<file path="src/rtl/hazard_stall_ctrl.sv">
// Hazard and stall control for the PC, IF/ID, ID/EX and EX/MEM registers.
// Handles load-use stalls, taken-branch flushes and fixed-latency mult/div freezes.
// Outputs are Mealy: combinational from state, busy counter and current inputs.
// Optional build macro HAZ_PERF_EN adds the stall/flush performance counters;
// without it perf_stalls/perf_flushes are tied to zero.
module hazard_stall_ctrl #(
  parameter int unsigned MUL_LAT = 4,
  parameter int unsigned DIV_LAT = 32,
  parameter int unsigned CNT_W   = 6,
  parameter int unsigned PERF_W  = 32
) (
  input  logic              clk,
  input  logic              rst,
  input  logic [4:0]        id_rs,
  input  logic [4:0]        id_rt,
  input  logic              id_uses_rt,
  input  logic [4:0]        ex_rt,
  input  logic              ex_mem_read,
  input  logic              ex_mdu_start,
  input  logic              ex_mdu_div,
  input  logic              ex_br_taken,
  output logic              pc_en,
  output logic              ifid_en,
  output logic              ifid_flush,
  output logic              idex_en,
  output logic              idex_bubble,
  output logic              exmem_bubble,
  output logic              mdu_busy,
  output logic              mdu_done,
  output logic [PERF_W-1:0] perf_stalls,
  output logic [PERF_W-1:0] perf_flushes
);

  typedef enum logic [0:0] {StRun, StMduBusy} state_e;

  localparam logic [CNT_W-1:0] MulCnt = CNT_W'(MUL_LAT - 1);
  localparam logic [CNT_W-1:0] DivCnt = CNT_W'(DIV_LAT - 1);
  localparam logic             MulOne = (MUL_LAT == 1);
  localparam logic             DivOne = (DIV_LAT == 1);

  state_e           state_q, state_d;
  logic [CNT_W-1:0] cnt_q, cnt_d;
  logic             load_use;
  logic             lat_one;

  // $r0 is hardwired zero, so a load targeting it never creates a hazard.
  assign load_use = ex_mem_read && (ex_rt != 5'd0) &&
                    ((ex_rt == id_rs) || (id_uses_rt && (ex_rt == id_rt)));
  assign lat_one  = ex_mdu_div ? DivOne : MulOne;

  // Next state, busy counter and all pipeline control strobes.
  always_comb begin
    state_d      = state_q;
    cnt_d        = cnt_q;
    pc_en        = 1'b1;
    ifid_en      = 1'b1;
    idex_en      = 1'b1;
    ifid_flush   = 1'b0;
    idex_bubble  = 1'b0;
    exmem_bubble = 1'b0;
    mdu_busy     = 1'b0;
    mdu_done     = 1'b0;
    if (rst) begin
      state_d = StRun;
      cnt_d   = '0;
    end else begin
      unique case (state_q)
        StRun: begin
          if (ex_mdu_start) begin
            pc_en        = 1'b0;
            ifid_en      = 1'b0;
            idex_en      = 1'b0;
            exmem_bubble = 1'b1;
            mdu_busy     = 1'b1;
            cnt_d        = ex_mdu_div ? DivCnt : MulCnt;
            if (lat_one) begin
              mdu_done = 1'b1;
            end else begin
              state_d = StMduBusy;
            end
          end else if (ex_br_taken) begin
            // Any load-use match this cycle is on the wrong path.
            ifid_flush  = 1'b1;
            idex_bubble = 1'b1;
          end else if (load_use) begin
            pc_en       = 1'b0;
            ifid_en     = 1'b0;
            idex_bubble = 1'b1;
          end
        end
        StMduBusy: begin
          pc_en        = 1'b0;
          ifid_en      = 1'b0;
          idex_en      = 1'b0;
          exmem_bubble = 1'b1;
          mdu_busy     = 1'b1;
          cnt_d        = cnt_q - CNT_W'(1);
          if (cnt_q == CNT_W'(1)) begin
            mdu_done = 1'b1;
            state_d  = StRun;
          end
        end
        default: state_d = StRun;
      endcase
    end
  end

  // State and busy counter; rst is folded into the next-state logic.
  always_ff @(posedge clk) begin
    state_q <= state_d;
    cnt_q   <= cnt_d;
  end

`ifdef HAZ_PERF_EN
  logic [PERF_W-1:0] perf_stalls_q, perf_stalls_d;
  logic [PERF_W-1:0] perf_flushes_q, perf_flushes_d;

  // Free-running event counts, wrapping at 2^PERF_W.
  always_comb begin
    perf_stalls_d  = perf_stalls_q + PERF_W'(!pc_en);
    perf_flushes_d = perf_flushes_q + PERF_W'(ifid_flush);
    if (rst) begin
      perf_stalls_d  = '0;
      perf_flushes_d = '0;
    end
  end

  // Performance counter registers.
  always_ff @(posedge clk) begin
    perf_stalls_q  <= perf_stalls_d;
    perf_flushes_q <= perf_flushes_d;
  end

  assign perf_stalls  = rst ? '0 : perf_stalls_q;
  assign perf_flushes = rst ? '0 : perf_flushes_q;
`else
  assign perf_stalls  = '0;
  assign perf_flushes = '0;
`endif

  // A mult/div cannot share EX with a load or a taken branch.
  illegal_mdu_combo_a: assert property (@(posedge clk) disable iff (rst)
    (state_q == StRun) |-> !(ex_mdu_start && (ex_br_taken || ex_mem_read)));

endmodule
</file>
<file path="config.mk">
export PLATFORM = asap7
export DESIGN_NAME = hazard_stall_ctrl
export DESIGN_NICKNAME = d
export VERILOG_FILES = /design/src/rtl/hazard_stall_ctrl.sv
export SDC_FILE = /design/constraint.sdc
export NUM_CORES = 1
export LEC_CHECK = 0
export BUFFER_PORTS_ARGS = -buffer_cell BUFx4_ASAP7_75t_R
export CELL_PAD_IN_SITES_DETAIL_PLACEMENT = 1
export CELL_PAD_IN_SITES_GLOBAL_PLACEMENT = 1
export CORE_AREA = 2.5 2.5 7.9 12.1
export CORNER = TC
export DETAILED_ROUTE_END_ITERATION = 12
export DIE_AREA = 0 0 10.4 14.6
export HOLD_SLACK_MARGIN = 15.0
export PLACE_DENSITY = 0.86
export SLEW_MARGIN = 40
export SYNTH_ARGS = -nofsm -noshare
export SYNTH_HDL_FRONTEND = slang
export SYNTH_SLANG_ARGS = --single-unit
</file>
<file path="constraint.sdc">
# times in ps, capacitances in fF
create_clock -name clk -period 550 [get_ports clk]
set_clock_uncertainty 10 [all_clocks]
set_input_delay 110 -clock clk [delete_from_list [all_inputs] [get_ports clk]]
set_output_delay 110 -clock clk [all_outputs]
set_load 5 [all_outputs]
</file>
# ---- Word level (Yosys, flattened, before mapping)
# Index checks and enable logic that the tools add are counted.
dict set report word_totals {
  inputBits 22
  out_inout_bits 72
  word_cells 41
  register_bits 7
}
dict set report classes {
  mux 28
  n_addsub 1
  n_eq_ne 4
  n_reduce_logical 5
  bitwise_logic 1
}
# op count
set op_table {}
lappend op_table {{2-to-1 mux 1 bit} 20}
lappend op_table {{one-hot mux 6 bit (2 select lines)} 1}
lappend op_table {{equality test 5 bit} 2}
lappend op_table {{one-hot mux 1 bit (2 select lines)} 5}
lappend op_table {{equality test 6 x 1 -> 1 bit, second input constant} 1}
lappend op_table {{2-to-1 mux 6 bit} 1}
lappend op_table {{subtractor 6 x 1 -> 6 bit, second input constant} 1}
lappend op_table {{2-to-1 mux 5 bit} 1}
lappend op_table {{nonzero test 5 bit} 1}
lappend op_table {{logical AND 1 bit} 3}
lappend op_table {{inequality test 2 bit, second input constant} 1}
lappend op_table {{logical OR 1 bit} 1}
lappend op_table {{inverter 1 bit} 1}

# ---- Longest topological paths before layout
# Gate-level depths: netlist of run 1.
dict set report depth {
  ltp_word 9
  ltp_mapped 6
  depth_no_buf 4
}

# ---- Worst setup path after synthesis of run 1
# OpenSTA, ideal clock, no wires.
dict set report synth_timing {
  path_kind {input port to output port}
  from {input ex_mdu_start}
  to {output pc_en}
  path_buffers 2
  t_arrival_ps 273.0
  required_ps 430.0
  slack_ps 157.0
  path_stages 6
  path_cell_list {INVx1 > AO21x1 > BUFx3 > INVx2 > AOI21x1 > BUFx2}
}
dict set report synth_via {
  elab_chain_cells 3
}
# element line
set synth_rtl {}
lappend synth_rtl {{start: declaration} 19} ;# input logic ex_mdu_start,
lappend synth_rtl {{2-to-1 mux 1 bit} --}
lappend synth_rtl {{one-hot mux 1 bit (2 select lines)} --}
lappend synth_rtl {{2-to-1 mux 1 bit} --}
lappend synth_rtl {{end: declaration} 22} ;# output logic pc_en,
# Every way passes these cells.

# ---- Worst setup path in the final report of run 1
dict set report layout_timing {
  from {input ex_rt[2]}
  to {output idex_bubble}
}
dict set report layout_via {
  elab_chain_cells 9
}
# element line
set layout_rtl {}
lappend layout_rtl {{start: declaration} 17} ;# input logic [4:0] ex_rt,
lappend layout_rtl {{equality test 5 bit} 48} ;# ((ex_rt == id_rs) || (id_uses_rt && (ex_rt == id_rt)));
lappend layout_rtl {{logical AND 1 bit} 48}
lappend layout_rtl {{logical OR 1 bit} 48}
lappend layout_rtl {{logical AND 1 bit *} 47} ;# assign load_use = ex_mem_read && (ex_rt != 5'd0) &&
lappend layout_rtl {{2-to-1 mux 1 bit *} 85} ;# end else if (load_use) begin
lappend layout_rtl {{2-to-1 mux 1 bit *} 81} ;# end else if (ex_br_taken) begin
lappend layout_rtl {{2-to-1 mux 1 bit *} 69} ;# if (ex_mdu_start) begin
lappend layout_rtl {{2-to-1 mux 1 bit *} 67} ;# unique case (state_q)
lappend layout_rtl {{2-to-1 mux 1 bit *} 63} ;# if (rst) begin
lappend layout_rtl {{end: declaration} 26} ;# output logic idex_bubble,
# Every way passes the cells marked *; elsewhere a longest branch is shown, timed or not.

==> results_dict.tcl, run 1 <==
set metrics [dict create \
    cts_tree "done" \
    start_util_pct 27.7 \
    synthAdderAreaFrac_pct 0 \
    cts_hold_buffers 0 \
    path_cells "BUFx4 -> XNOR2x2 -> AND5x1 -> AO21x1 -> AO21x2 -> BUFx4" \
    critPathArrivalTime_ps 276 \
    outcome "completed" \
    critPathBufInv 2 \
    power.switching_uw 32.5 \
    max_stage_delay_ps 40 \
    final_common_cell "TIELOx1" \
    dp.final_hpwl_um 433 \
    rsz0062_at_grt "false" \
    use_m2_pct 2.90 \
    p_leak_nw 10.7 \
    top_usage_layer "M4" \
    wl_per_cell_um 1.94 \
    final_cell_mix "TIELOx1 (64), BUFx4 (29), XNOR2x2 (12), INVx1 (7), DFFHQNx1 (7)" \
    wl_m3_um 167 \
    clock_sinks 7 \
    ir_worst_vdd_uv 1040 \
    drtIter0Drc 7 \
    diodes 0 \
    p_sw_share_pct 45.5 \
    ys_seq_area_share_pct 15.0 \
    final_nets 186 \
    cp_top_family "buffers and inverters" \
    clock_power_share_pct 17.8 \
    wl_um 449 \
    layoutNonFillerInstCount 231 \
    grt_max_degree 13 \
    finalSetupTns_ps 0 \
    cap_viol_max_count 0 \
    synth_comb_area_leader "buffers and inverters" \
    synth-seq-cells 7 \
    synth_area_per_cell_um2 0.100 \
    synth-compound-area-share_pct 10.8 \
    layout-drive-gt1-share_pct 35.0 \
    use_m3_pct 5.78 \
    critical_path_class "input port to output pin" \
    gp_congestion 0.480 \
    port_buffers 29 \
    pwr-share-comb_pct 54.1 \
    drt_drc_violations_left 0 \
    finalMaxSlewViolations 0 \
    cts_buffers 3 \
    row_count 34 \
    setup_viol 0 \
    dieHeight_um 14.6 \
    wl_m2_um 78 \
    grt-ovfl-total 0 \
    period_minus_slack_ps 396 \
    synth.distinct_cells 27 \
    htreeDepth 1 \
    min_path_type "register to register" \
    max_freq_mhz 2520 \
    cts.path.max_buffers 2 \
    m4_usage_pct 6.25 \
    relSlewSlack_pct 69.5 \
    cellPowerDensity_nw_per_um2 4350 \
    grt_usage_pct 3.49 \
    power_report.internal_total_uw 39.0 \
    required_ps 430 \
    synthXorXnorAreaFrac_pct 16.6 \
    drtPass1Iterations 2 \
    netlist_instances 136 \
    seqPwrFrac_pct 28.0 \
    area_growth_pct 20.6 \
    dp_cells 227 \
    core_um2 49.1 \
    viasPerCell 4.07 \
    finalHoldViolCount 0 \
    critPathLaunchType "input port" \
    ioPinCount 94 \
    period_share_pct 72.0 \
    routed-wl-m4_um 136 \
    syn_area_um2 13.6 \
    dieArea_um2 152 \
    yosys.area_share.simple_pct 16.1 \
    grt_pass1_wl_um 621 \
    clkLatencyLatePin_ps 37 \
    final_antenna_net_count 0 \
    path_max_fanout 3 \
    slowest_stage "AND5x1" \
    post_cts_resized 0 \
    die_w_um 10.4 \
    critPathCaptureType "output pin" \
    num_vias 941 \
    grt_pass1_vias 1107 \
    cts-root-buf "BUFx2" \
    post-cts-setup-buffers 0 \
    ys_warn_count 1 \
    path_common_cell "BUFx4" \
    cts.clk_slew.worst_paths_ps 15 \
    tightestPinTransition_ps 97.6 \
]
-- worst reg2reg max path, stage by stage, from the launching register on --
cell and delay, ps:
DFFHQNx1 92, INVx1 30, OR3x1 49, OA222x2 37
INVx2 8
-- layout make-up --
class                   count  area (um^2)
fillers                   348         32.7
repair buffers             29         2.96
clock buffers               4        0.292
inverters                   9        0.423
multi-input cells          50         5.92
tie cells                  64         2.80
well taps                  68         1.98
flip-flops and latches      7         2.04
-- stage by stage --
step / util (%) / setup slack, ps / area (um^2) / hold WS (ps) / total power, mW
2_1_floorplan: - / 157 / 16.4 / 48.2 / 0.0597
3_3_place_gp: 32.9 / 153 / 16.1 / 50.9 / 0.0581
3_5_place_dp: 32.9 / 153 / 16.1 / 51.4 / 0.0584
4_1_cts: 33.5 / 152 / 16.4 / 51.5 / 0.0709
5_1_grt: 33.5 / 144 / 16.4 / 54.8 / 0.0742
6_report: 33.5 / 154 / 16.4 / 51.4 / 0.0715
-- state kept, by name, summed over array words and instances (netlist names) --
| register | flops |
|---|---|
| state_q | 1 |
| cnt_q | 6 |
-- final timing paths --
kind         slack (ps)           to     start  depth (start not counted)
max                 154  idex_bubble  ex_rt[2]                          6
min                  51     cnt_q[3]  cnt_q[3]                          1
min reg2reg          51     cnt_q[3]  cnt_q[3]                          1
max reg2reg         315     cnt_q[4]   state_q                          4
-- power groups by stage --
stage / Clock [mW] / Combinational [mW] / Sequential [mW]
2_1_floorplan: 0 / 0.0404 / 0.0193
3_3_place_gp: 0 / 0.0377 / 0.0204
3_5_place_dp: 0 / 0.0379 / 0.0205
4_1_cts: 0.0129 / 0.0380 / 0.0200
5_1_grt: 0.0134 / 0.0405 / 0.0202
6_report: 0.0127 / 0.0387 / 0.0200
-- synth_stat cells --
| master | number | area (um^2) |
|---|---|---|
| XOR2x2 | 1 | 0.160 |
| OA211x2 | 1 | 0.117 |
| DFFHQNx1 | 7 | 2.04 |
| AOI21x1 | 2 | 0.233 |
| AO21x2 | 1 | 0.102 |
| AND3x1 | 3 | 0.262 |
| INVx1 | 7 | 0.306 |
| INVx2 | 2 | 0.117 |
| AND2x2 | 2 | 0.175 |
| XOR2x1 | 1 | 0.175 |
| OA222x2 | 1 | 0.175 |
| XNOR2x2 | 12 | 1.92 |
| AO21x1 | 4 | 0.350 |
| AND4x2 | 1 | 0.117 |
| BUFx6f | 2 | 0.292 |
| OR5x1 | 1 | 0.117 |
| OR2x2 | 1 | 0.0875 |
| NOR2x1 | 3 | 0.262 |
| AND4x1 | 4 | 0.408 |
| TIELOx1 | 1 | 0.0437 |
| BUFx3 | 1 | 0.0875 |
| OR3x1 | 3 | 0.262 |
| AND5x1 | 2 | 0.233 |
| BUFx2 | 66 | 4.81 |
| OA21x2 | 2 | 0.204 |
| OAI22x1 | 2 | 0.292 |
| NAND2x1 | 3 | 0.262 |
-- logic make-up after synthesis --
kind of cell,after synthesis
compound gates,13
xor+xnor,14
buf+inv,78
flops,7
other cells,1
simple gates,23
-- metal layers --
layer / vias to the layer above / part of all wire, %
M1: 361 / -
M2: 423 / 17
M3: 111 / 37
M4: 46 / 30
M5: 0 / 15
M6: 0 / 0
M7: - / 0
(Power assumes the default switching activity.)
==> run 2, diff against run 1 <==
ABC_AREA = 1   (was default)
CORE_AREA = 2.5 2.5 8.6 13.3   (was 2.5 2.5 7.9 12.1)
DIE_AREA = 0 0 11.1 15.8   (was 0 0 10.4 14.6)
PLACE_DENSITY = 0.8   (was 0.86)
clock period = 360 ps   (was 550 ps; I/O delays follow)
==> results_dict.tcl, run 2 <==
set metrics [dict create \
    outcome "completed" \
    port_buffers 29 \
    final_antenna_net_count 0 \
    max_freq_mhz 3170 \
    ys_seq_area_share_pct 12.5 \
    area_growth_pct 20.8 \
    netlist_instances 161 \
    synth_area_per_cell_um2 0.102 \
    cap_viol_max_count 0 \
    critPathArrivalTime_ps 234 \
    dp_cells 265 \
    dieArea_um2 175 \
    tightestPinTransition_ps 46.3 \
    synth-seq-cells 7 \
    max_stage_delay_ps 35 \
    synth_top_area_cell "BUFx2" \
    period_share_pct 87.7 \
    cts.path.max_buffers 2 \
    largest_reg_flops 6 \
    final_nets 214 \
    diodes 0 \
    path_cells "BUFx4 -> XOR2x2 -> NOR2x1 -> INVx1 -> NOR2x1 -> OAI21x1 -> AOI21x1 -> BUFx4" \
    gp_congestion 0.491 \
    p_sw_share_pct 47.8 \
    start_util_pct 25.7 \
    relSlewSlack_pct 85.5 \
    m4_usage_pct 5.98 \
    drtPass1Iterations 2 \
    finalPower_uw 118 \
    num_vias 1060 \
    cp_top_family "buffers and inverters" \
    critical_path_class "input port to output pin" \
    power.switching_uw 56.5 \
    pwr-share-comb_pct 58.9 \
    viasPerCell 3.94 \
    post-synth-top-count-cell "BUFx2" \
    syn_area_um2 16.4 \
    setup_viol 0 \
    final_common_cell "TIELOx1" \
    critPathCaptureType "output pin" \
    die_w_um 11.1 \
    period_minus_slack_ps 316 \
    clkLatencyLatePin_ps 37 \
    rsz0062_at_grt "false" \
    synth.distinct_cells 25 \
    synth_top_area_share_pct 29.4 \
    dp.final_hpwl_um 470 \
    row_count 39 \
    p_leak_nw 12.8 \
    cts_buffers 3 \
    cts-root-buf "BUFx2" \
    hold_ws_ps 47.2 \
    finish.utilization_pct 31.1 \
    use_m3_pct 5.89 \
    wl_per_cell_um 1.78 \
    finalHoldViolCount 0 \
    cts.clk_slew.worst_paths_ps 15 \
    top_register "cnt_q" \
    dieHeight_um 15.8 \
    grt_usage_pct 3.34 \
    drt_drc_violations_left 0 \
    final_cell_mix "TIELOx1 (64), BUFx4 (29), INVx1 (15), XOR2x2 (11), NOR2x1 (10)" \
    wl_um 478 \
    power_report.internal_total_uw 61.6 \
    path_max_fanout 4 \
    finalMaxSlewViolations 0 \
    grt_pass1_vias 1188 \
    clock_sinks 7 \
    synth_common_cells "BUFx2 (66), INVx1 (15), XOR2x2 (11)" \
    post-cts-setup-buffers 0 \
    synth_area_leaders "BUFx2 (29%), DFFHQNx1 (12%), XOR2x2 (11%), XNOR2x2 (7.8%), AOI21x1 (5.7%)" \
    drtIter0Drc 4 \
    cts_tree "done" \
    grt_pass1_wl_um 701 \
    ioPinCount 94 \
    layoutNonFillerInstCount 269 \
    required_ps 278 \
    top_regs "cnt_q (6), state_q (1)" \
    layout-drive-gt1-share_pct 32.5 \
    cts_hold_buffers 0 \
    finalSetupTns_ps 0 \
    ys.flop_type "DFFHQNx1" \
    use_m2_pct 3.52 \
    min_path_type "register to register" \
    core_um2 63.7 \
    seqPwrFrac_pct 24.2 \
    async_flop_share_pct 0 \
    post_cts_resized 0 \
    grt-ovfl-total 0 \
    cellPowerDensity_nw_per_um2 5970 \
    grt_max_degree 8 \
    critPathLaunchType "input port" \
    clock_power_share_pct 16.9 \
    ys_warn_count 1 \
    htreeDepth 1 \
    slowest_stage "XOR2x2" \
    top_usage_layer "M4" \
    critPathBufInv 3 \
    ir_worst_vdd_uv 779 \
]
==> run 2: final cells by class <==
class / instances / area (um^2)
multi-input cells: 69 / 8.47
flip-flops and latches: 7 / 2.04
clock buffers: 4 / 0.292
fillers: 416 / 43.9
inverters: 17 / 0.860
well taps: 78 / 2.27
tie cells: 64 / 2.80
repair buffers: 30 / 3.05
==> run 2: final timing paths <==
| check | startpoint | endpoint | slack (ps) | cells past startpoint |
|---|---|---|---|---|
| worst max-delay path | ex_rt[3] | idex_bubble | 44 | 8 |
| worst max register to register | cnt_q[0] | cnt_q[4] | 157 | 5 |
| worst min register to register | cnt_q[4] | cnt_q[4] | 47 | 1 |
| worst min-delay path | cnt_q[4] | cnt_q[4] | 47 | 1 |
==> run 2: layer usage <==
metal,share of wire (%),vias to the layer above,wire length (um)
M6,0,0,0
M4,32,36,151
M1,-,428,-
M3,38,110,183
M7,0,-,0
M2,21,486,98
M5,9.2,0,44
==> run 2: power groups by stage <==
| stage | combinational [mW] | sequential [mW] | clock, mW |
|---|---|---|---|
| after floorplan | 0.0682 | 0.0287 | 0 |
| after global placement | 0.0685 | 0.0293 | 0 |
| after detailed placement | 0.0689 | 0.0293 | 0 |
| after CTS | 0.0689 | 0.0287 | 0.0199 |
| after global routing | 0.0735 | 0.0288 | 0.0209 |
| final | 0.0696 | 0.0286 | 0.0199 |
==> run 2: through the flow <==
stage | setup WS [ps] | area (um^2)
floorplan | 62.8 | 19.1
global placement | 44.0 | 19.5
detailed placement | 42.8 | 19.5
CTS | 41.6 | 19.8
global route | 33.1 | 19.8
finish | 44.4 | 19.8
==> run 2: cell families after synthesis <==
logic type | share of synthesized area [%]
XOR/XNOR | 18.6
AND/OR/NAND/NOR | 18.9
AO/OA/AOI/OAI | 14.2
buffers and inverters | 35.5
other | 0.267
flip-flops | 12.5
==> run 3, diff against run 2 <==
ABC_AREA = default   (was 1)
CORE_AREA = 2.5 2.5 8.3 12.8   (was 2.5 2.5 8.6 13.3)
DIE_AREA = 0 0 10.8 15.3   (was 0 0 11.1 15.8)
==> results_dict.tcl, run 3 (synthesis gave the netlist of run 1 again) <==
set metrics [dict create \
    tightestPinTransition_ps 74.0 \
    critPathLaunchType "input port" \
    cts.path.max_buffers 2 \
    path_cells "BUFx4 -> XNOR2x2 -> AND5x1 -> AO21x1 -> AO21x2 -> BUFx4" \
    cts_hold_buffers 0 \
    period_minus_slack_ps 322 \
    diodes 0 \
    finalMaxSlewViolations 0 \
    routed-wl-m4_um 149 \
    final_nets 188 \
    outcome "completed" \
    cts_tree "done" \
    hold_ws_ps 43.7 \
    dp.final_hpwl_um 437 \
    wl_m3_um 157 \
    r2r_start "cnt_q[0]" \
    required_ps 278 \
    clock_sinks 7 \
    slowest_stage "AND5x1" \
    finalPower_uw 110 \
    wl_m2_um 85 \
    viasPerCell 3.90 \
    path_max_fanout 3 \
    cts-root-buf "BUFx2" \
    final_antenna_net_count 0 \
    die_w_um 10.8 \
    cts_buffers 3 \
    gp_congestion 0.482 \
    relSlewSlack_pct 76.9 \
    finalSetupTns_ps 0 \
    grt_pass1_vias 1129 \
    ioPinCount 94 \
    min_path_type "input port to register" \
    dieHeight_um 15.3 \
    num_vias 932 \
    critPathBufInv 2 \
    start_util_pct 23.8 \
    worst-r2r-cell-count 4 \
    drtPass1Iterations 3 \
    rsz0062_at_grt "false" \
    cap_viol_max_count 0 \
    critPathCaptureType "output pin" \
    r2r_end "cnt_q[3]" \
    grt_max_degree 12 \
    critical_path_class "input port to output pin" \
    path_common_cell "BUFx4" \
    cp_top_family "buffers and inverters" \
    drt_drc_violations_left 0 \
    endpoint "idex_bubble" \
    clkLatencyLatePin_ps 37 \
    reg2reg_slack_ps 151 \
    drtIter0Drc 12 \
    cts.clk_slew.worst_paths_ps 15 \
    port_buffers 29 \
    p_leak_nw 10.9 \
    largest_reg_flops 6 \
    cellPowerDensity_nw_per_um2 6560 \
    core_um2 57.2 \
    critPathArrivalTime_ps 240 \
    startpoint "ex_rt[2]" \
    wl_per_cell_um 1.91 \
    fill_cells 379 \
    htreeDepth 1 \
    dieArea_um2 165 \
    area_growth_pct 23.1 \
    setup_viol 0 \
    row_count 37 \
    crit_cells 6 \
    ir_worst_vdd_uv 1710 \
    grt_usage_pct 3.35 \
    wl_um 456 \
    post-cts-setup-buffers 0 \
    max_freq_mhz 3110 \
    grt_pass1_wl_um 642 \
    top_regs "cnt_q (6), state_q (1)" \
    top_register "cnt_q" \
    finalHoldViolCount 0 \
    post_cts_resized 0 \
    layout-drive-gt1-share_pct 35.8 \
    grt-ovfl-total 0 \
    period_share_pct 89.3 \
    max_stage_delay_ps 41 \
    final_common_cell "TIELOx1" \
    final_cell_mix "TIELOx1 (64), BUFx4 (29), XNOR2x2 (12), INVx1 (7), DFFHQNx1 (7)" \
]
==> run 3: cell types whose count changed in the layout (fill, tap and decap cells not counted), sizes merged, moves of 2 or more <==
cell | previous run | this run
AO21 | 2 | 5
NAND3 | 3 | 0
AND5 | 0 | 2
NAND2 | 5 | 3
NOR2 | 10 | 3
AND2 | 4 | 2
AOI21 | 8 | 2
AND4 | 1 | 5
INV | 17 | 9
XOR2 | 11 | 2
XNOR2 | 8 | 12
OAI21 | 7 | 0
OA21 | 0 | 2
==> run 3: worst min-delay path by stage <==
| stage | cells past startpoint | end | from | slack, ps |
|---|---|---|---|---|
| 2_1_floorplan | 1 | cnt_q[3] | cnt_q[3] | 48 |
| 3_3_place_gp | 1 | cnt_q[3] | cnt_q[3] | 51 |
| 3_5_place_dp | 1 | cnt_q[3] | cnt_q[3] | 52 |
| 4_1_cts | 2 | cnt_q[5] | rst | 43 |
| 5_1_grt | 2 | cnt_q[5] | rst | 43 |
| 6_report | 2 | cnt_q[5] | rst | 44 |
==> run 3: metrics by stage <==
stage	worst slack, ps	instances	utilization [%]	area [um^2]
3_5_place_dp	37.4	235	28.8	16.5
5_1_grt	29.5	239	29.3	16.8
2_1_floorplan	43.0	199	-	16.4
4_1_cts	37.4	239	29.3	16.8
6_report	38.5	239	29.3	16.8
3_3_place_gp	38.8	235	28.8	16.5
==> run 3: layout make-up <==
cell class	count	area [um^2]	area share (%)
inverter	9	0.423	2.52
tie	64	2.80	16.7
clock buffer	4	0.292	1.74
sequential	7	2.04	12.2
tap	74	2.16	12.9
timing repair buffer	31	3.13	18.7
multi-input combinational	50	5.92	35.3
==> run 3: worst register-to-register path, delay by kind of cell (launching register included) <==
family / cells / stage delay (ps)
compound gates: 2 / 38
xor+xnor: 1 / 28
simple gates: 1 / 38
flops: 1 / 81
==> run 3: power breakdown <==
| group | internal, mW | switching [mW] |
|---|---|---|
| sequential | 0.0263 | 0.00346 |
| clock | 0.0112 | 0.00823 |
| combinational | 0.0227 | 0.0381 |
==> run 3: routing by layer <==
layer	share of wire (%)	global-route usage [%]
M5	14	2.96
M2	19	3.19
M7	0	0
M3	34	5.19
M4	33	6.01
M6	0	0
